$ cat src/rtl/e1ofn_sync_transmitter.sv
// Clocked valid/ready stream to 4-phase e1ofN rail bundle sender with a small symbol FIFO.
// Optional protocol monitor (sticky err_proto plus $error) enabled by E1OFN_TX_PROTOCOL_CHECK_EN.
module e1ofn_sync_transmitter #(
  parameter int BASE        = 4,
  parameter int NUM_BITS    = 3,
  parameter int DEPTH       = 2,
  parameter int SYNC_STAGES = 2
) (
  input  logic                CLK,
  input  logic                RESET,
  input  logic                in_valid,
  output logic                in_ready,
  input  logic [NUM_BITS-1:0] in_data,
  output logic [0:BASE-1]     nodes,
  input  logic                enable,
  output logic                busy,
  output logic                err_range,
  output logic                err_proto
);

  localparam int AW = (DEPTH > 1) ? $clog2(DEPTH) : 1;
  localparam int CW = $clog2(DEPTH + 1);
  localparam int SW = (BASE > 1) ? $clog2(BASE) : 1;

  typedef enum logic [1:0] {
    IDLE  = 2'd0,
    DATA  = 2'd1,
    NULLW = 2'd2
  } state_t;

  state_t state, state_next;

  logic [SYNC_STAGES-1:0] sync_q;
  logic                   enable_s;

  logic [SW-1:0]   mem [DEPTH];
  logic [AW-1:0]   wr_ptr, rd_ptr;
  logic [CW-1:0]   count;
  logic            head_vld;
  logic [SW-1:0]   head;
  logic            push, enq, pop, in_range;
  logic [0:BASE-1] nodes_next;

  always_ff @(posedge CLK) begin
    if (RESET) sync_q <= '0;
    else       sync_q <= {sync_q[SYNC_STAGES-2:0], enable};
  end

  assign enable_s = sync_q[SYNC_STAGES-1];

  assign in_range = !in_data[NUM_BITS-1] && (in_data <= NUM_BITS'(BASE - 1));
  assign in_ready = !RESET && (count != CW'(DEPTH));
  assign push     = in_valid && in_ready;
  assign enq      = push && in_range;
  assign head     = mem[rd_ptr];
  assign busy     = !RESET && ((count != '0) || (state != IDLE));

  always_ff @(posedge CLK) begin
    if (enq) mem[wr_ptr] <= in_data[SW-1:0];
  end

  // head_vld lags count by one cycle so a fresh symbol drives two edges after its push
  always_ff @(posedge CLK) begin
    if (RESET) begin
      wr_ptr   <= '0;
      rd_ptr   <= '0;
      count    <= '0;
      head_vld <= 1'b0;
    end else begin
      if (enq) wr_ptr <= wr_ptr + 1'b1;
      if (pop) rd_ptr <= rd_ptr + 1'b1;
      case ({enq, pop})
        2'b10:   count <= count + 1'b1;
        2'b01:   count <= count - 1'b1;
        default: count <= count;
      endcase
      head_vld <= (count != '0);
    end
  end

  always_ff @(posedge CLK) begin
    if (RESET)                err_range <= 1'b0;
    else if (push && !in_range) err_range <= 1'b1;
  end

  always_ff @(posedge CLK) begin
    if (RESET) begin
      state <= IDLE;
      nodes <= '0;
    end else begin
      state <= state_next;
      nodes <= nodes_next;
    end
  end

  always_comb begin
    state_next = state;
    nodes_next = nodes;
    pop        = 1'b0;
    case (state)
      IDLE: begin
        nodes_next = '0;
        if (enable_s && head_vld) begin
          nodes_next[head] = 1'b1;
          state_next       = DATA;
        end
      end
      DATA: begin
        if (!enable_s) begin
          nodes_next = '0;
          pop        = 1'b1;
          state_next = NULLW;
        end
      end
      NULLW: begin
        nodes_next = '0;
        if (enable_s) state_next = IDLE;
      end
      default: begin
        nodes_next = '0;
        state_next = IDLE;
      end
    endcase
  end

`ifdef E1OFN_TX_PROTOCOL_CHECK_EN
  logic enable_s_d;
  logic proto_hit;

  // an acknowledge falling while data waits but no rail is up is a receiver fault
  assign proto_hit = ((state == IDLE) && enable_s_d && !enable_s && (count != '0)) ||
                     ((state == DATA) && !$onehot(nodes));

  always_ff @(posedge CLK) begin
    if (RESET) begin
      enable_s_d <= 1'b0;
      err_proto  <= 1'b0;
    end else begin
      enable_s_d <= enable_s;
      if (proto_hit) begin
        err_proto <= 1'b1;
        if (!err_proto) $error("%m: e1ofN protocol violation");
      end
    end
  end
`else
  assign err_proto = 1'b0;
`endif

endmodule

$ cat config.mk
export PLATFORM = asap7
export DESIGN_NAME = e1ofn_sync_transmitter
export DESIGN_NICKNAME = d
export VERILOG_FILES = /design/src/rtl/e1ofn_sync_transmitter.sv
export SDC_FILE = /design/constraint.sdc
export NUM_CORES = 1
export LEC_CHECK = 0
export BUFFER_PORTS_ARGS = -buffer_cell BUFx2_ASAP7_75t_R
export CORE_UTILIZATION = 49
export CORNER = BC
export CTS_BUF_LIST = BUFx8_ASAP7_75t_R BUFx16f_ASAP7_75t_R
export CTS_CLUSTER_DIAMETER = 20
export DETAILED_ROUTE_END_ITERATION = 8
export MAX_ROUTING_LAYER = M5
export PLACE_DENSITY = 0.78
export RECOVER_POWER = 100
export SETUP_SLACK_MARGIN = 20.0
export SYNTH_ARGS = -nofsm -noshare
export SYNTH_HDL_FRONTEND = slang
export SYNTH_SLANG_ARGS = --single-unit
$ cat constraint.sdc
# times in ps, capacitances in fF
create_clock -name CLK -period 130 [get_ports CLK]
set_input_delay 19.5 -clock CLK [delete_from_list [all_inputs] [get_ports CLK]]
set_output_delay 19.5 -clock CLK [all_outputs]
set_load 0.5 [all_outputs]
$ cat asap7_excerpts/config.mk
# From asap7/config.mk (excerpt)
# A value set with ?= is a default, which the design's own settings replace.
export DONT_USE_CELLS          = *x1p*_ASAP7* *xp*_ASAP7*
export DONT_USE_CELLS          += SDF* ICG*
export PLACE_DENSITY ?= 0.60
export MIN_ROUTING_LAYER       ?= M2
export MIN_CLK_ROUTING_LAYER   ?= M4
export MAX_ROUTING_LAYER       ?= M7
$ cat asap7_excerpts/tech.lef
# From asap7/lef/asap7_tech_1x_201209.lef (excerpt)
LAYER M2
  TYPE ROUTING ;
  DIRECTION HORIZONTAL ;
  WIDTH 0.018 ;
  PITCH 0.045 0.036 ;
END M2
LAYER M3
  TYPE ROUTING ;
  DIRECTION VERTICAL ;
  PITCH 0.036 ;
  WIDTH 0.018 ;
END M3
LAYER M4
  TYPE ROUTING ;
  DIRECTION HORIZONTAL ;
  PITCH 0.048 ;
  WIDTH 0.024 ;
END M4
LAYER M5
  TYPE ROUTING ;
  DIRECTION VERTICAL ;
  PITCH 0.048 ;
  WIDTH 0.024 ;
END M5
LAYER M6
  TYPE ROUTING ;
  DIRECTION HORIZONTAL ;
  PITCH 0.064 ;
  WIDTH 0.032 ;
END M6
LAYER M7
  TYPE ROUTING ;
  DIRECTION VERTICAL ;
  PITCH 0.064 ;
  WIDTH 0.032 ;
  TYPE ROUTING ;
  DIRECTION VERTICAL ;
END M7
# From asap7/lef/asap7sc7p5t_28_R_1x_220121a.lef (excerpt)
SITE asap7sc7p5t
  CLASS CORE ;
  SIZE 0.054 BY 0.270 ;
END asap7sc7p5t
$ cat asap7_excerpts/setRC.tcl
# From asap7/setRC.tcl (excerpt)
# kohm/um and fF/um, for estimates until the routed wires are extracted.
set_layer_rc -layer M2 -resistance 4.62311E-02 -capacitance 1.84542E-01
set_layer_rc -layer M3 -resistance 3.63251E-02 -capacitance 1.53955E-01
set_layer_rc -layer M4 -resistance 2.03083E-02 -capacitance 1.89434E-01
set_layer_rc -layer M5 -resistance 1.93005E-02 -capacitance 1.71593E-01
set_layer_rc -layer M6 -resistance 1.18619E-02 -capacitance 1.76146E-01
set_layer_rc -layer M7 -resistance 1.25311E-02 -capacitance 1.47030E-01
set_wire_rc -signal -resistance 3.23151E-02 -capacitance 1.73323E-01
set_wire_rc -clock -resistance 5.13971E-02 -capacitance 1.44549E-01
$ cat asap7_excerpts/cells.lib
/* An excerpt, not the whole library; the values are those that the flow read. Cells: for some kinds
   of gate, the type with the most total area after synthesis of run 1. It also covers part of the
   worst setup path after synthesis of run 1. Delay tables are given for some arcs of that path. All
   files have the units and conditions of the first. Everything else is left out. */
/* asap7/lib/NLDM/asap7sc7p5t_AO_RVT_FF_nldm_211120.lib.gz */
library (asap7sc7p5t_AO_RVT_FF_nldm_211120) {
  delay_model : table_lookup;
  capacitive_load_unit (1,ff);
  leakage_power_unit : "1pW";
  time_unit : "1ps";
  voltage_unit : "1V";
  input_threshold_pct_fall : 50;
  input_threshold_pct_rise : 50;
  nom_temperature : 0;
  nom_voltage : 0.77;
  output_threshold_pct_fall : 50;
  output_threshold_pct_rise : 50;
  slew_lower_threshold_pct_fall : 10;
  slew_lower_threshold_pct_rise : 10;
  slew_upper_threshold_pct_fall : 90;
  slew_upper_threshold_pct_rise : 90;
  operating_conditions (PVT_0P77V_0C) {
    process : 1;
    temperature : 0;
    voltage : 0.77;
  }
  cell (AO21x1_ASAP7_75t_R) {
    area : 0.08748;
    leakage_power () {
      value : 82.0151;
    }
    pin (Y) {
      direction : output;
      function : "(A1 * A2) + (B)";
    }
    pin (A1) {
      direction : input;
      capacitance : 0.620008;
    }
    pin (A2) {
      direction : input;
      capacitance : 0.634173;
    }
    pin (B) {
      direction : input;
      capacitance : 0.634463;
    }
  }
}
/* asap7/lib/NLDM/asap7sc7p5t_INVBUF_RVT_FF_nldm_220122.lib.gz */
library (asap7sc7p5t_INVBUF_RVT_FF_nldm_211120) {
  lu_table_template (delay_template_7x7_x1) {
    variable_1 : input_net_transition;
    variable_2 : total_output_net_capacitance;
  }
  cell (INVx1_ASAP7_75t_R) {
    area : 0.04374;
    leakage_power () {
      value : 32.6162;
    }
    pin (Y) {
      direction : output;
      function : "!A";
    }
    pin (A) {
      direction : input;
      capacitance : 0.683716;
    }
  }
  cell (INVx3_ASAP7_75t_R) {
    area : 0.0729;
    pin (Y) {
      direction : output;
      function : "!A";
      timing () {
        related_pin : "A";
        timing_sense : negative_unate;
        timing_type : combinational;
        cell_rise (delay_template_7x7_x1) {
          index_1 ("5, 10, 20, 40, 80, 160, 320");
          index_2 ("1.44, 2.88, 5.76, 11.52, 23.04, 46.08, 92.16");
          values ( \
            "4.33433, 5.65107, 8.23892, 13.3623, 23.5217, 43.7981, 84.3737", \
            "5.52383, 7.24391, 9.95335, 15.153, 25.1597, 45.4934, 86.1484", \
            "7.22276, 9.47072, 13.0249, 18.538, 28.7518, 48.9035, 89.4119", \
            "9.57215, 12.661, 17.4437, 24.6843, 35.7871, 55.9873, 96.3347", \
            "12.9264, 17.0005, 23.4641, 32.9358, 47.7739, 70.1984, 110.854", \
            "17.9092, 23.2924, 31.8372, 44.9038, 64.3855, 94.2093, 139.247", \
            "25.3584, 32.4478, 43.6872, 61.1956, 87.5443, 127.245, 186.824" \
          );
        }
      }
    }
    pin (A) {
      direction : input;
      capacitance : 1.95945;
    }
  }
}
/* asap7/lib/NLDM/asap7sc7p5t_OA_RVT_FF_nldm_211120.lib.gz */
library (asap7sc7p5t_OA_RVT_FF_nldm_211120) {
  lu_table_template (delay_template_7x7_x1) {
    variable_1 : input_net_transition;
    variable_2 : total_output_net_capacitance;
  }
  cell (OA21x2_ASAP7_75t_R) {
    area : 0.10206;
    pin (Y) {
      direction : output;
      function : "(A1 * B) + (A2 * B)";
      timing () {
        related_pin : "A1";
        timing_sense : positive_unate;
        timing_type : combinational;
        cell_rise (delay_template_7x7_x1) {
          index_1 ("5, 10, 20, 40, 80, 160, 320");
          index_2 ("1.44, 2.88, 5.76, 11.52, 23.04, 46.08, 92.16");
          values ( \
            "15.7801, 18.3333, 22.7067, 30.6648, 46.0091, 76.4574, 137.218", \
            "17.2546, 19.8084, 24.1784, 32.1385, 47.4927, 77.9388, 138.706", \
            "20.0816, 22.6091, 26.9702, 34.9336, 50.287, 80.7305, 141.501", \
            "24.225, 26.8158, 31.2289, 39.2793, 54.6635, 85.1009, 145.87", \
            "29.7245, 32.3504, 36.7253, 44.8101, 60.2376, 90.7811, 151.581", \
            "36.7667, 39.6099, 44.1351, 52.1451, 67.4722, 97.9856, 158.933", \
            "45.6464, 48.9037, 53.8097, 61.9531, 77.3175, 107.738, 168.625" \
          );
        }
      }
    }
    pin (A1) {
      direction : input;
      capacitance : 0.618357;
    }
    pin (A2) {
      direction : input;
      capacitance : 0.64849;
    }
    pin (B) {
      direction : input;
      capacitance : 0.636321;
    }
  }
}
/* asap7/lib/NLDM/asap7sc7p5t_SIMPLE_RVT_FF_nldm_211120.lib.gz */
library (asap7sc7p5t_SIMPLE_RVT_FF_nldm_250407) {
  cell (AND2x2_ASAP7_75t_R) {
    area : 0.08748;
    cell_leakage_power : 91.3895;
    leakage_power () {
      value : 91.3895;
    }
    pin (Y) {
      direction : output;
      function : "(A * B)";
    }
    pin (A) {
      direction : input;
      capacitance : 0.565527;
    }
    pin (B) {
      direction : input;
      capacitance : 0.577011;
    }
  }
  cell (NOR2x1_ASAP7_75t_R) {
    area : 0.08748;
    cell_leakage_power : 45.8729;
    leakage_power () {
      value : 45.8729;
    }
    pin (Y) {
      direction : output;
      function : "(!A * !B)";
    }
    pin (A) {
      direction : input;
      capacitance : 1.08944;
    }
    pin (B) {
      direction : input;
      capacitance : 1.10419;
    }
  }
}
/* asap7/lib/NLDM/asap7sc7p5t_SEQ_RVT_FF_nldm_220123.lib */
library (asap7sc7p5t_SEQ_RVT_FF_nldm_220123) {
  lu_table_template (delay_template_7x7) {
    variable_1 : input_net_transition;
    variable_2 : total_output_net_capacitance;
  }
  cell (DFFHQNx1_ASAP7_75t_R) {
    area : 0.2916;
    leakage_power () {
      value : 150.698;
    }
    pin (QN) {
      direction : output;
      function : "IQN";
      timing () {
        related_pin : "CLK";
        timing_sense : non_unate;
        timing_type : rising_edge;
        cell_fall (delay_template_7x7) {
          index_1 ("5, 10, 20, 40, 80, 160, 320");
          index_2 ("0.72, 1.44, 2.88, 5.76, 11.52, 23.04, 46.08");
          values ( \
            "32.221, 35.789, 41.5655, 50.4255, 65.2031, 92.4605, 145.878", \
            "33.746, 37.3171, 43.095, 51.954, 66.7169, 93.9906, 147.409", \
            "36.461, 40.0331, 45.8049, 54.6668, 69.46, 96.7046, 150.123", \
            "40.3932, 43.9543, 49.7248, 58.5865, 73.3693, 100.627, 154.045", \
            "45.564, 49.1282, 54.8955, 63.7651, 78.5317, 105.809, 159.231", \
            "52.3004, 55.8437, 61.6145, 70.4879, 85.2735, 112.537, 165.966", \
            "60.604, 64.1543, 69.9242, 78.7897, 93.5819, 120.861, 174.31" \
          );
        }
      }
    }
    pin (CLK) {
      direction : input;
      capacitance : 0.52201;
    }
    pin (D) {
      direction : input;
      capacitance : 0.62135;
    }
    ff (IQN,IQNN) {
      clocked_on : "CLK";
      next_state : "!D";
    }
  }
}
=== Word-level counts from Yosys, hierarchy flattened ===
Memory sizes are Yosys's and may differ from the RTL's. A register that Yosys moved wholly into a read port is not among the register bits.
Cells that the tools add are included.
Widths: inputs -> output; s select.

* Register bits after elaboration: 14
* RAM bits: 4
* Input port bits: 7
* Output and inout bits: 8
* Logic and storage cells: 58
* Memories kept: 1

{| class="wikitable"
|+ Memory list
! name !! words !! bits a word !! read ports !! clocked after Yosys merged registers in !! wr ports !! line !! source
|-
| mem || 2 || 2 || 1 || 1 || 1 || 36 || <nowiki>logic [SW-1:0] mem [DEPTH];</nowiki>
|}

* Add/sub/neg operators: 4
* $lt $le $gt $ge: 3
* Equal/unequal tests: 8
* Muxes and demuxes: 16
* Bitwise gates (word level): 1
* Reduce and logical (&&, ||, !) cells: 17

{| class="wikitable"
|+ Operators by type and width
! cell !! number
|-
| $logic_and 1x1->1 || 8
|-
| $mux 4 || 2
|-
| $ne 2x2->1 const B || 4
|-
| $pmux 4 s2 || 1
|-
| $mux 1 || 7
|-
| $mux 2 || 3
|-
| $pmux 2 s3 || 1
|-
| $reduce_bool 2->1 || 3
|-
| $eq 2x1->1 const B || 2
|-
| $eq 2x2->1 const B || 2
|-
| $pmux 2 s2 || 1
|-
| $ge 3x3->1 const B || 1
|-
| $le 3x2->1 const B || 1
|-
| $logic_not 1->1 || 3
|-
| $lt 3x1->1 const B || 1
|-
| $not 2->3 || 1
|-
| $reduce_and 3->1 || 1
|-
| $add 1x1->1 const B || 2
|-
| $add 2x1->2 const B || 1
|-
| $demux 1 s2 || 1
|-
| $logic_not 2->1 || 1
|-
| $sub 2x1->2 const B || 1
|-
| $logic_or 1x1->1 || 1
|}

=== Depth between registers and ports, before layout ===
Gate-level depths: netlist of run 1.

* Depth after elaboration: 7
* Mapped depth: 6
* Depth with buffers taken out: 5

=== Worst setup path before layout of run 1 ===
OpenSTA, ideal clock, no wires.

* Path type: flip-flop to flip-flop
* Start: register state[0]
* End: register count[1]
* Setup time: 15.1 ps
* Arrival: 134.1 ps
* Required time: 114.9 ps
* Setup slack: -19.1 ps
* Cell stages (with the launch flop): 7
* Path buffers: 1
* Clock period less this slack: 149.1 ps
* Cells stage by stage: DFFHQNx1 -> BUFx6f -> INVx3 -> AND3x2 -> OR5x1 -> AND3x1 -> OA21x2

* Word-level cells in the longest chain between the ends: 4
* Elaborated cells on any way between the ends: 6
* Those cells by class: eq/ne (3); mux (2); reduce/logical (1)

{| class="wikitable"
|+ RTL lines
! element !! line !! source
|-
| start: declaration || 31 || <nowiki>state_t state, state_next;</nowiki>
|-
| start signal: assignment || 91 || <nowiki>state <= state_next;</nowiki>
|-
| $eq 2x1->1 * || 100 || <nowiki>case (state)</nowiki>
|-
| $mux 1 * || 100 ||
|-
| $eq 2x1->1 / $eq 2x2->1 (equally long branches) || 72 || <nowiki>case ({enq, pop})</nowiki>
|-
| $pmux 2 s2 / $reduce_bool 2->1 (equally long branches) || n/a ||
|-
| end signal: assignment || 73 || <nowiki>2'b10: count <= count + 1'b1;</nowiki>
|-
| end signal: assignment || 74 || <nowiki>2'b01: count <= count - 1'b1;</nowiki>
|-
| end signal: assignment || 75 || <nowiki>default: count <= count;</nowiki>
|-
| end: declaration || 38 || <nowiki>logic [CW-1:0] count;</nowiki>
|}

Mark *: on every way between the ends. The rest lies on a longest branch, timed or not.
A chain may end at the register's enable or synchronous reset.

=== Worst setup path after layout of run 1 ===
* Start: register count[0]
* End: output port busy

* Word-level cells in the longest chain between the ends: 3

{| class="wikitable"
|+ RTL lines
! element !! line !! source
|-
| $reduce_bool 2->1 || 56 || <nowiki>assign busy = !RESET && ((count != '0) || (state != IDLE));</nowiki>
|-
| $logic_or 1x1->1 || 56 ||
|-
| $logic_and 1x1->1 || 56 ||
|-
| end: declaration || 16 || <nowiki>output logic busy,</nowiki>
|}

Every way passes these cells.

=== The excerpt's cells in the synthesized netlist of run 1 ===
{| class="wikitable"
|+ Instances and area
! cell !! number !! area of all instances (um^2)
|-
| DFFHQNx1 || 19 || 5.540
|-
| AO21x1 || 8 || 0.700
|-
| INVx1 || 15 || 0.656
|-
| AND2x2 || 7 || 0.612
|-
| NOR2x1 || 7 || 0.612
|-
| OA21x2 || 3 || 0.306
|-
| INVx3 || 1 || 0.073
|-
| other types (20) || 35 || 4.082
|-
| all cells || 95 || 12.583
|}

=== Worst setup path after synthesis of run 1, arc by arc ===
OpenSTA, ideal clock, no wires.

* Path type: flip-flop to flip-flop
* Launch clock arrival: 0.0 ps

{| class="wikitable"
|+ Arc by arc
! cell !! arc !! transitions !! input transition (ps) !! fanout !! load (fF) !! cell delay (ps)
|-
| DFFHQNx1 || CLK -> QN || rise -> fall || 0.0 || 1 || 1.33 || 33.7
|-
| BUFx6f || A -> Y || fall -> fall || 16.7 || 9 || 7.98 || 18.1
|-
| INVx3 || A -> Y || fall -> rise || 10.4 || 2 || 1.21 || 5.3
|-
| AND3x2 || B -> Y || rise -> rise || 5.9 || 3 || 2.58 || 23.0
|-
| OR5x1 || E -> Y || rise -> rise || 14.3 || 2 || 1.73 || 20.7
|-
| AND3x1 || C -> Y || rise -> rise || 14.0 || 1 || 0.61 || 17.9
|-
| OA21x2 || A1 -> Y || rise -> rise || 8.7 || 1 || 0.62 || 15.4
|}

* Arrival: 134.1 ps
* Required time: 114.9 ps
* Setup slack: -19.1 ps

==> results of run 1 <==
==> how the worst min path moves through the flow <==
stage | from | endpoint | slack (ps)
2_1_floorplan | enable | sync_q[0]$_SDFF_PP0_ | 22
3_3_place_gp | sync_q[0]$_SDFF_PP0_ | sync_q[1]$_SDFF_PP0_ | 33
4_1_cts | in_data[1] | mem[1][1]$_DFFE_PP_ | 0.3
3_5_place_dp | enable | sync_q[0]$_SDFF_PP0_ | 34
5_1_grt | in_data[1] | mem[1][1]$_DFFE_PP_ | 0.1
6_report | in_data[1] | mem[1][1]$_DFFE_PP_ | 0.4
==> cell families (layout without fill, tap and decap cells) <==
kind of cell / after synthesis / count (layout)
AOI/OAI and AO/OA: 23 / 23
xor gates and xnor gates: 4 / 4
buffers and inverters: 21 / 49
DFF: 19 / 19
other: 1 / 1
and+or+nand+nor: 27 / 27
==> worst max-delay path, delay by kind of cell (launching register included) <==
kind | cells | cell delay (ps)
compound gates | 2 | 33
flops | 1 | 41
buf+inv | 3 | 35
==> layout by cell type, fill, tap and decap left out <==
master | synthesis | layout
NAND2x1_ASAP7_75t_R | 2 | 2
OA33x2_ASAP7_75t_R | 4 | 4
NAND2x2_ASAP7_75t_R | 1 | 1
AO21x1_ASAP7_75t_R | 8 | 8
OA21x2_ASAP7_75t_R | 3 | 3
AND3x4_ASAP7_75t_R | 0 | 2
OR3x1_ASAP7_75t_R | 1 | 1
INVx1_ASAP7_75t_R | 15 | 13
AND3x1_ASAP7_75t_R | 4 | 4
DFFHQNx1_ASAP7_75t_R | 19 | 19
OR5x1_ASAP7_75t_R | 1 | 1
NOR2x1_ASAP7_75t_R | 7 | 7
XOR2x2_ASAP7_75t_R | 1 | 1
AO21x2_ASAP7_75t_R | 2 | 2
INVx3_ASAP7_75t_R | 1 | 1
AOI211x1_ASAP7_75t_R | 1 | 1
INVx2_ASAP7_75t_R | 1 | 4
OR4x2_ASAP7_75t_R | 1 | 1
AOI21x1_ASAP7_75t_R | 4 | 4
OA211x2_ASAP7_75t_R | 1 | 1
AND2x2_ASAP7_75t_R | 7 | 7
TIELOx1_ASAP7_75t_R | 1 | 1
BUFx6f_ASAP7_75t_R | 2 | 3
BUFx2_ASAP7_75t_R | 2 | 14
BUFx8_ASAP7_75t_R | 0 | 3
XNOR2x2_ASAP7_75t_R | 2 | 2
AND2x4_ASAP7_75t_R | 1 | 1
XNOR2x1_ASAP7_75t_R | 1 | 1
BUFx3_ASAP7_75t_R | 0 | 11
==> synth_stat cells, types with 2 or more instances <==
| cell | n | share of area (%) |
|---|---|---|
| AND3x2_ASAP7_75t_R | 2 | 1.6 |
| NAND2x1_ASAP7_75t_R | 2 | 1.4 |
| NOR2x1_ASAP7_75t_R | 7 | 4.9 |
| OA21x2_ASAP7_75t_R | 3 | 2.4 |
| XNOR2x2_ASAP7_75t_R | 2 | 2.5 |
| OA33x2_ASAP7_75t_R | 4 | 4.6 |
| AOI21x1_ASAP7_75t_R | 4 | 3.7 |
| AND2x2_ASAP7_75t_R | 7 | 4.9 |
| BUFx6f_ASAP7_75t_R | 2 | 2.3 |
| AO21x2_ASAP7_75t_R | 2 | 1.6 |
| AND3x1_ASAP7_75t_R | 4 | 2.8 |
| BUFx2_ASAP7_75t_R | 2 | 1.2 |
| DFFHQNx1_ASAP7_75t_R | 19 | 44 |
| INVx1_ASAP7_75t_R | 15 | 5.2 |
| AO21x1_ASAP7_75t_R | 8 | 5.6 |
==> layout make-up <==
class | count | share of cell area, %
Multi-Input combinational cell | 54 | 36.4
Clock buffer | 3 | 3.19
Inverter | 17 | 4.97
Timing Repair Buffer | 28 | 14.7
Tie cell | 1 | 0.266
Sequential cell | 19 | 33.7
Tap cell | 36 | 6.39
Clock inverter | 1 | 0.355
==> power by group through the flow <==
stage	Combinational [mW]	Sequential [mW]	Clock (mW)
after floorplan	0.0653	0.268	0
after global placement	0.0792	0.269	0
after detailed placement	0.0800	0.269	0
after CTS	0.0853	0.263	0.182
after global routing	0.0903	0.264	0.190
final	0.0857	0.262	0.180
==> metrics by stage <==
stage	hold slack, ps	cells	utilization [%]	worst slack, ps
3_3_place_gp	33.0	149	61.2	-13.0
5_1_grt	0.130	159	67.3	-34.8
4_1_cts	0.257	157	66.7	-32.4
2_1_floorplan	21.7	95	-	-18.7
3_5_place_dp	33.5	149	61.2	-14.4
6_report	0.435	159	67.3	-32.7
==> registers in the layout (all words and copies together), names as in the netlist, 2 cells and up, named ones only <==
signal,flops
count,2
mem,4
sync_q,2
state,2
nodes,4
==> per-layer routing <==
metal | track usage [%] | vias up
M7 | - | -
M6 | - | 0
M5 | 2.13 | 0
M4 | 2.25 | 6
M3 | 11.2 | 35
M2 | 12.3 | 420
M1 | - | 364
==> repair_timing <==
action | 4_1_cts | 5_1_grt
gates cloned | 0 | 0
hold endpoints to repair | 1 | 0
setup buffers | 3 | 2
hold buffers | 1 | 0
gates resized for setup | 11 | 1
endpoints found under the setup margin | 22 | 23
pin swaps | 11 | 4
==> results, run 1 <==
- The remaining design rule violation count is 0.
- The die outline width is 7.07 microns.
- The relative contribution of the clock network to total power is 34.1%.
- The TritonCTS buffer count is 3.
- The worst setup path startpoint is count[0]$_SDFFE_PP0P_.
- In this run, the number of DRC markers left after iteration 0 of detailed routing was 8.
- For this run, the detailed router's first-pass iteration total came to 2.
- The routed layout has 825 vias.
- In this run the vertical extent of the chip is 7.07 microns.
- Measured against its own limit, the worst slew margin works out to 89.6%.
- The cell with the biggest individual delay on the critical path is DFFHQNx1_ASAP7_75t_R.
- For the pin with the worst max-slew slack, the measured transition is 33.2 ps.
- The fraction of power consumed by sequential logic is 49.7%.
- Once the floorplan was initialized, standard cells occupied 51.6% of the core.
- Setup total negative slack on the finished layout was measured at -139 ps.
- VDD sags by at most 0.0170 V.
- The reg-to-reg startpoint is state[0]$_SDFFE_PP0P_.
- The flow ran to the end, but the final reports show violations.
- The insertion delay to the later sink of the worst-skew pair is 33 ps.
- The worst clock skew on the final layout is 0.935 ps.
- The worst min-delay path class is input pin to flop.
- The HPWL after detailed placement is 150 microns.
- In the final layout, the multi-input gates occupy 5.98 sq um.
- The post-detailed-routing wire length is 198 microns.
- Combinational cells account for 16.2% of the total power.
- The final reports fail on negative setup slack.
- The buffer depth of the longest clock path is 2.
- For this design the static power due to leakage is 10.8 nW.
- The layout has 129 filler cells.
- The post-synthesis net count is 102.
- The post-synthesis average cell area is 0.132 sq um.
- The tree is rooted in a BUFx8_ASAP7_75t_R.
- After Yosys synthesis, XOR and XNOR cells account for 5.21% of the synthesized area.
- In this design, the stage delay of the slowest critical-path cell is 41 ps.
- The kind of end point of the critical path is an output port.
- The number of failing hold endpoints at the final stage is 0.
- After detailed routing, the average wire length per cell comes to 1.25 microns.
- The depth of the CTS H-tree is 1.
- Across the run, the number of max-cap violations was 0.
- The signal on the critical path passes through INVx2 -> BUFx6f -> OA21x2 -> AO21x1 -> BUFx3.
- The repair_antennas step left the layout with diodes totalling 0.
- The synthesis-to-finish area growth is 30.6%.
- The design internal power is 0.404 mW.
- The total power is 0.528 mW.
- The die covers 49.9 sq um.
- Power spread over the standard cell area amounts to 32100 nW/um^2.
- For flop-to-flop paths, the worst setup slack is -16 ps.
- After clock tree synthesis, the clock-pin slew on the worst setup and hold paths is 11 ps.
- The fraction of the mapped netlist area in compound gates is 20.3%.
- The smallest setup slack after layout is -32.7 ps.
- In the final routing, the length of wire on M2 measures 87 microns.
- Net switching is 23.6% of the power.
- The number of global-route vias before repair is 849.
- In this run the worst path has a maximum fanout of 3.
- The remaining global-route overflow is 0.
- Timing would allow up to 6150 MHz.
- The final critical path time including I/O delays and setup is 163 ps.
- Once detail routing completed, the nets flagged for antenna violations numbered 0.
- The synthesized design contains 19 register bits.
- Counting cells, the worst reg-to-reg path comes to 5.
- Registers take 5.54 sq um.
- The fraction of final layout cells sized beyond drive strength 1 is 49.6%.
- The M3 layer wire length in the routed design is 90 microns.
- Setup repair after global routing could not meet its margin everywhere.
- Global routing used 7.43% of the available tracks.
- The first-pass GRT wire length is 360 microns.
- After detailed routing, the M4 layer carries 15 microns of wire.
- The number of buffers added on ports is 13.
- After Yosys synthesis, full adders, half adders and majority gates account for 0% of the synthesized area.
- For this design the total switching power over the nets is 0.125 mW.
- The total number of placement rows is 18.
- The area of all placed cells without fillers is 16.4 sq um.
- After synthesis, the share of flip-flops with an asynchronous set or reset is 0%.
- The number of distinct library cells after synthesis is 27.
- The area inside the core boundary is 24.4 sq um.
- The largest family of logic cells by synthesized area is simple AND/OR/NAND/NOR gates.
- Summing all placed instances gives a cell area of 14.9 sq um.
- The timing endpoint of the critical path is busy.
- The worst register-to-register path ends at count[1]$_SDFFE_PP0P_.
- The detailed-route vias per instance is 5.19.
- Sequential elements use 44.0% of the synthesized area.
- Of the available clock period, the critical path in the final layout requires 125%.
- Of the total synthesized cell area, the portion taken by AND, OR, NAND and NOR gates is 20.4%.
- Routed signal wires occupy layers up through M5.
- STA classifies the critical path startpoint as a flop.
- The count of final max-slew check failures is 0.
- The count of yosys warnings during synthesis is 1.
- The clock tree from TritonCTS is done.
- The congestion estimate from routability-driven global placement came to 0.538.
- The type of the worst setup path is flop to output port.
- The gate count of the mapped netlist is 95.
- The area of the mapped netlist is 12.6 sq um.
- For the worst setup path, the data arrival time is 143 ps.
- The count of pins on the block boundary is 15.
- Clock tree synthesis found a total of 19 sinks.
- The number of nets at the end of the flow is 131.
- Counting instances, the worst hold path has a depth of 2.
- The most used flip-flop cell after synthesis is DFFHQNx1_ASAP7_75t_R.
- The largest net degree at the start of global routing is 12.
- For the worst setup path, the data required time is 111 ps.
- Setup violations remaining at the end of the flow were counted as 12.
No activity file was read; power rests on OpenSTA's default activity.
==> run 2: changes to the inputs <==
==> constraint.sdc (replaced) <==
# times in ps, capacitances in fF
create_clock -name CLK -period 130 [get_ports CLK]
set_input_delay 6.5 -clock CLK [delete_from_list [all_inputs] [get_ports CLK]]
set_output_delay 6.5 -clock CLK [all_outputs]
set_load 0.5 [all_outputs]
==> run 2 against run 1 <==
The flow still finishes with violations (negative setup slack). Worst setup slack better by 9.1 ps. Critical endpoint is now count[1]$_SDFFE_PP0P_. Largest cell class unchanged. Critical path depth up 1. Fmax up 5.9%.
==> results, run 2 (same netlist as run 1, synthesis figures left out) <==
- Run status: finished, violations left (unchanged).
- Failing checks: negative setup slack (unchanged).
- The worst clock skew on the final layout came to 1.08 ps (was 0.935 ps).
- The buffer depth of the longest clock path was 2 (unchanged).
- The number of DRC violations after detailed-routing iteration 0 is 18 (was 8).
- The total routing usage reported by global routing was 7.36% (was 7.43%).
- The fraction of final layout cells sized beyond drive strength 1 is 53.4% (was 49.6%).
- The total number of placement rows is 18 (unchanged).
- The smallest setup slack after layout is -23.6 ps (was -32.7 ps).
- The worst min-delay path class is input pin to flop (unchanged).
- The die outline width is 7.07 microns (unchanged).
- The remaining number of nets flagged by the antenna check after routing is 0 (unchanged).
- The end-of-flow core utilization is 70.0% (was 67.3%).
- The reg-to-reg startpoint is count[0]$_SDFFE_PP0P_ (was state[0]$_SDFFE_PP0P_).
- The first-pass GRT wire length is 351 microns (was 360 microns).
- The count of pins on the block boundary is 15 (unchanged).
- The detailed-route vias per instance was 5.40 (was 5.19).
- The kind of end point of the critical path is a flop (was output port).
- The required time at the worst-slack endpoint was 158 ps (was 111 ps).
- The ratio of final minimum period to clock period is 118% (was 125%).
- The worst setup path startpoint is count[0]$_SDFFE_PP0P_ (unchanged).
- The routed length per instance is 1.31 microns (was 1.25 microns).
- The total number of clock tree sinks is 19 (unchanged).
- The via total after detailed routing was 901 (was 825).
- RSZ-0062 raised after global routing: true (unchanged).
- The number of max-cap violations was 0 (unchanged).
- The number of buffers added on ports is 13 (unchanged).
- The largest fanout on the critical path is 5 (was 3).
- The wire length the detailed router placed on M2 is 86 microns (was 87 microns).
- The relative max-transition margin is 88.8% (was 89.6%).
- The highest metal layer used by the detailed router is M5 (unchanged).
- The antenna diode count was 0 (unchanged).
- The remaining global-route overflow is 0 (unchanged).
- The remaining design rule violation count came to 0 (unchanged).
- The clock root buffer is BUFx8_ASAP7_75t_R (unchanged).
- The number of nets at the end of the flow is 139 (was 131).
- The static leakage is 11.5 nW (was 10.8 nW).
- The initial core utilization came to 51.6% (unchanged).
- The M3 layer wire length in the routed design is 111 microns (was 90 microns).
- The number of failing hold endpoints at the final stage came to 0 (unchanged).
- The worst IR drop on VDD is 0.0157 V (was 0.0170 V).
- The depth of the CTS H-tree is 1 (unchanged).
- The number of detailed-route iterations in the first pass is 2 (unchanged).
- The area of the die came to 49.9 sq um (unchanged).
- The count of final max-slew check failures is 0 (unchanged).
- The data arrival time of the critical path came to 181 ps (was 143 ps).
- The largest net degree at the start of global routing is 12 (unchanged).
- Highest-count cells in the layout ignoring fill and taps: BUFx2_ASAP7_75t_R (20), DFFHQNx1_ASAP7_75t_R (18), INVx1_ASAP7_75t_R (13), BUFx3_ASAP7_75t_R (13), AO21x1_ASAP7_75t_R (8) (was DFFHQNx1_ASAP7_75t_R (19), BUFx2_ASAP7_75t_R (14), INVx1_ASAP7_75t_R (13)).
- The most common cell after layout, fill and taps aside was BUFx2_ASAP7_75t_R (was DFFHQNx1_ASAP7_75t_R).
- The type of the worst setup path is flop to flop (was flop to output port).
- The TritonCTS buffer count came to 3 (unchanged).
- The post-detailed-routing wire length is 218 microns (was 198 microns).
- The final critical path time including I/O delays and setup was 154 ps (was 163 ps).
- The final setup violation count was 14 (was 12).
- The total length of routed M4 wires is 12 microns (was 15 microns).
- The clock transition at the registers of the reported paths is 11 ps (about the same).
- The synthesis-to-finish area growth is 35.7% (was 30.6%).
- The area of all placed cells without fillers is 17.1 sq um (was 16.4 sq um).
- The total half-perimeter wirelength after legalization and detailed placement is 158 microns (was 150 microns).
- The final weighted congestion in routability-driven placement is 0.525 (was 0.538).
- The area after detailed placement is 14.9 sq um (unchanged).
- The worst-case setup slack after placement is -18.6 ps (was -14.4 ps).
- The launching element type of the critical path is a flop (unchanged).
- The highest clock rate is 6510 MHz (was 6150 MHz).
- The insertion delay to the later sink of the worst-skew pair is 33 ps (about the same).
- The total power is 0.536 mW (was 0.528 mW).
- The capture point of the worst reg-to-reg path is count[1]$_SDFFE_PP0P_ (unchanged).
- The register-to-register setup slack is -24 ps (was -16 ps).
- The clock tree from TritonCTS is done (unchanged).
- The timing endpoint of the critical path is count[1]$_SDFFE_PP0P_ (was busy).
- The number of global-route vias before repair was 880 (was 849).
- Largest registers: mem: 4 flops, nodes: 4 flops (unchanged).
- The area inside the core boundary came to 24.4 sq um (unchanged).
- The slew at the pin with the worst max-slew slack is 35.7 ps (was 33.2 ps).
- The cell depth of the worst flop-to-flop path came to 6 (was 5).
- The power per unit of standard cell area is 31400 nW/um^2 (was 32100 nW/um^2).
- The overall die height is 7.07 microns (unchanged).
run 2: cell count changes in the layout (fill, tap and decap cells not counted), sizes merged:
| cell | previous run | this run |
|---|---|---|
| BUF | 31 | 39 |
run 2: where the power goes:
part	internal, mW	leakage [nW]	switching [mW]
clock network	0.107	0.489	0.0740
registers	0.248	3.11	0.0148
logic	0.0529	7.91	0.0389
total	0.408	11.5	0.128
run 2: worst min path at each step:
stage	from	end	cells past startpoint
after CTS	in_data[2]	err_range$_SDFFE_PP0P_	3
after global routing	enable	sync_q[0]$_SDFF_PP0_	4
after global placement	enable	sync_q[0]$_SDFF_PP0_	2
after floorplan	enable	sync_q[0]$_SDFF_PP0_	1
final	enable	sync_q[0]$_SDFF_PP0_	4
after detailed placement	enable	sync_q[0]$_SDFF_PP0_	2
run 2: layout make-up:
cell class / instances / area, sq um
clock buffers: 3 / 0.525
clock inverters: 1 / 0.0583
fillers: 141 / 7.33
inverters: 17 / 0.831
multi-input cells: 54 / 5.98
flip-flops and latches: 19 / 5.55
well taps: 36 / 1.05
tie cells: 1 / 0.0437
repair buffers: 36 / 3.03
run 2: timing repair:
item / 4_1_cts / 5_1_grt
endpoints found under the hold margin: 7 / 1
endpoints found under the setup margin: 17 / 17
setup buffers: 4 / 2
pin swaps: 10 / 10
resized for setup: 6 / 5
hold buffers: 7 / 1
run 2: metrics by stage:
stage,hold slack (ps),instances,setup TNS (ps)
after floorplan,8.65,95,-106
after global placement,20.4,149,-89.1
after detailed placement,20.4,149,-104
after CTS,0.680,164,-169
after global routing,8.11,167,-243
final,9.05,167,-207
run 2: layer usage:
layer	vias up	global-route usage, %
M1	382	-
M2	472	10.8
M3	38	12.3
M4	9	1.84
M5	0	2.47
M6	0	-
M7	-	-
run 2: critical path, cell delays in order (launching register included):
cell and delay [ps]:
DFFHQNx1_ASAP7_75t_R 41, INVx2_ASAP7_75t_R 11, BUFx3_ASAP7_75t_R 14, OA211x2_ASAP7_75t_R 25
AO21x1_ASAP7_75t_R 19, AND3x1_ASAP7_75t_R 20, OA21x2_ASAP7_75t_R 16
==> run 3: changes to the inputs <==
--- a/config.mk
+++ b/config.mk
@@ -12,7 +12,7 @@
 export CTS_CLUSTER_DIAMETER = 20
 export DETAILED_ROUTE_END_ITERATION = 8
 export MAX_ROUTING_LAYER = M5
-export PLACE_DENSITY = 0.78
+export PLACE_DENSITY = 0.76
 export RECOVER_POWER = 100
 export SETUP_SLACK_MARGIN = 20.0
 export SYNTH_ARGS = -nofsm -noshare
==> constraint.sdc (replaced) <==
# times in ps, capacitances in fF
create_clock -name CLK -period 160 [get_ports CLK]
set_input_delay 8 -clock CLK [delete_from_list [all_inputs] [get_ports CLK]]
set_output_delay 8 -clock CLK [all_outputs]
set_load 0.5 [all_outputs]
==> run 3 against run 2 <==
Register-to-register slack gained 31 ps. The run now ends clean. Largest cell class unchanged. Critical path type unchanged. Design area decreased by 7.2%. First-iteration DRC count rose by 72%. Clock power fell by 19%.
==> results, run 3 (same netlist as run 1, synthesis figures left out) <==
- The worst IR drop on VDD is 0.0124 V (was 0.0157 V).
- The slew at the pin with the worst max-slew slack came to 39.8 ps (was 35.7 ps).
- The relative max-transition margin is 87.5% (was 88.8%).
- The total half-perimeter wirelength after legalization and detailed placement came to 151 microns (was 158 microns).
- The final critical path time including I/O delays and setup came to 153 ps (was 154 ps).
- The count of final max-slew check failures is 0 (unchanged).
- The detailed-route vias per instance came to 5.45 (was 5.40).
- The initial core utilization came to 51.6% (unchanged).
- The largest net degree at the start of global routing was 12 (unchanged).
- The worst hold margin came to 1.02 ps (was 9.05 ps).
- The largest fanout on the critical path is 5 (unchanged).
- The first-pass GRT wire length is 341 microns (was 351 microns).
- The final setup violation count is 0 (was 14).
- The highest clock rate is 6550 MHz (was 6510 MHz).
- The kind of end point of the critical path is a flop (unchanged).
- The die outline width is 7.07 microns (unchanged).
- The power per unit of standard cell area is 26900 nW/um^2 (was 31400 nW/um^2).
- In this design, the critical path's most frequently occurring cell is BUFx2_ASAP7_75t_R.
- The sum of negative setup slack was 0 ps (was -207 ps).
- The required time at the worst-slack endpoint is 184 ps (was 158 ps).
- The worst-case setup slack after placement is 10.2 ps (was -18.6 ps).
- The area of all placed cells without fillers is 15.8 sq um (was 17.1 sq um).
- Run status: completed (was finished, violations left).
- The smallest setup slack after layout is 7.27 ps (was -23.6 ps).
- The remaining global-route overflow is 0 (unchanged).
- The number of detailed-route iterations in the first pass is 3 (was 2).
- The number of failing hold endpoints at the final stage was 0 (unchanged).
- The worst path buffer plus inverter count came to 2 (unchanged).
- The number of nets at the end of the flow is 131 (was 139).
- Highest-count cells in the layout ignoring fill and taps: BUFx2_ASAP7_75t_R (22), DFFHQNx1_ASAP7_75t_R (18), INVx1_ASAP7_75t_R (14) (was BUFx2_ASAP7_75t_R (20), DFFHQNx1_ASAP7_75t_R (18), INVx1_ASAP7_75t_R (13), BUFx3_ASAP7_75t_R (13), AO21x1_ASAP7_75t_R (8)).
- The worst min-delay path class is input pin to flop (unchanged).
- The number of max-cap violations is 0 (unchanged).
- Worst path cell trace: BUFx2 -> OA211x2 -> AND2x2 -> NAND2x2 -> BUFx2 -> AOI21x1 (was INVx2 -> BUFx3 -> OA211x2 -> AO21x1 -> AND3x1 -> OA21x2).
- The cell type group with the largest total delay on the critical path is flip-flops (was compound AO/OA/AOI/OAI gates).
- The number of global-route vias before repair was 852 (was 880).
- The end-of-flow core utilization is 64.9% (was 70.0%).
- Largest registers: mem: 4 flops, nodes: 4 flops (unchanged).
- The register-to-register setup slack was 7 ps (was -24 ps).
- The depth of the CTS H-tree was 1 (unchanged).
- The delay of the slowest cell on the worst path came to 43 ps (was 41 ps).
- The type of the worst setup path is flop to flop (unchanged).
- The antenna diode count was 0 (unchanged).
- The via total after detailed routing is 867 (was 901).
- The synthesis-to-finish area growth is 26.0% (was 35.7%).
- The data arrival time of the critical path is 177 ps (was 181 ps).
- The buffer depth of the longest clock path is 2 (unchanged).
- The area after detailed placement is 14.5 sq um (was 14.9 sq um).
- The TritonCTS buffer count was 3 (unchanged).
- The remaining design rule violation count was 0 (unchanged).
- The cell with the biggest individual delay on the critical path is DFFHQNx1_ASAP7_75t_R (unchanged).
- The ratio of final minimum period to clock period was 95.5% (was 118%).
- The routed length per instance is 1.32 microns (was 1.31 microns).
- The number of DRC violations after detailed-routing iteration 0 is 31 (was 18).
- The number of inserted filler cells in the final layout came to 143 (was 141).
- The post-detailed-routing wire length was 210 microns (was 218 microns).
- The overall die height was 7.07 microns (unchanged).
- The fraction of final layout cells sized beyond drive strength 1 is 48.0% (was 53.4%).
- The clock tree from TritonCTS is done (unchanged).
- The remaining number of nets flagged by the antenna check after routing came to 0 (unchanged).
- The clock transition at the registers of the reported paths is 11 ps (about the same).
- The final weighted congestion in routability-driven placement is 0.534 (was 0.525).
- The clock root buffer was BUFx8_ASAP7_75t_R (unchanged).
- The static leakage was 9.99 nW (was 11.5 nW).
- The count of pins on the block boundary is 15 (unchanged).
- The number of buffers added on ports was 13 (unchanged).
- The total routing usage reported by global routing is 7.20% (was 7.36%).
- RSZ-0062 raised after global routing: true (unchanged).
- The total number of placement rows was 18 (unchanged).
- The total number of clock tree sinks is 19 (unchanged).
- The most common cell after layout, fill and taps aside is BUFx2_ASAP7_75t_R (unchanged).
- The area inside the core boundary is 24.4 sq um (unchanged).
- The insertion delay to the later sink of the worst-skew pair was 34 ps (was 33 ps).
- The launching element type of the critical path was a flop (unchanged).
- The worst clock skew on the final layout is 1.27 ps (was 1.08 ps).
- The area of the die was 49.9 sq um (unchanged).
[run 3: worst min-delay path, cell delays in order]
cell                delay [ps]
BUFx2_ASAP7_75t_R           10
BUFx2_ASAP7_75t_R           13
AO21x1_ASAP7_75t_R          14
[run 3: per-stage QoR]
| step | power (mW) | std cells |
|---|---|---|
| detailed placement | 0.282 | 144 |
| finish | 0.426 | 159 |
| global route | 0.437 | 159 |
| floorplan | 0.271 | 95 |
| global placement | 0.281 | 144 |
| CTS | 0.427 | 155 |
[run 3: final cells by class]
type	count	area [sq um]	share of cell area [%]
multi-input combinational	54	5.69	35.9
sequential	19	5.55	35.1
timing repair buffer	28	2.13	13.4
tap	36	1.05	6.62
inverter	17	0.802	5.06
clock buffer	3	0.525	3.31
clock inverter	1	0.0583	0.368
tie	1	0.0437	0.276
[run 3: power breakdown]
group | internal [mW] | switching [mW]
combinational | 0.0368 | 0.0291
clock | 0.0870 | 0.0589
sequential | 0.201 | 0.0128
[run 3: final timing paths]
| path | cells after the start | end | from |
|---|---|---|---|
| hold / removal | 3 | mem[1][0]$_DFFE_PP_ | in_data[0] |
| hold reg to reg | 1 | sync_q[1]$_SDFF_PP0_ | sync_q[0]$_SDFF_PP0_ |
| setup / recovery | 6 | wr_ptr$_SDFFE_PP0P_ | count[1]$_SDFFE_PP0P_ |
| setup reg to reg | 6 | wr_ptr$_SDFFE_PP0P_ | count[1]$_SDFFE_PP0P_ |
[run 3: layer usage]
layer | wire length (microns) | up-vias | global-route usage (%)
M7 | 0 | - | -
M6 | 0 | 0 | -
M1 | - | 364 | -
M2 | 80 | 447 | 11.0
M5 | 10 | 0 | 3.24
M4 | 15 | 11 | 1.92
M3 | 105 | 45 | 11.0
[run 3: timing repair]
item / in CTS / in global routing
setup endpoints to repair: 3 / 5
pin swaps: 3 / 8
endpoints found under the hold margin: 5 / 0
hold buffers: 4 / 0
setup buffers: 3 / 4
resized for setup: 0 / 2
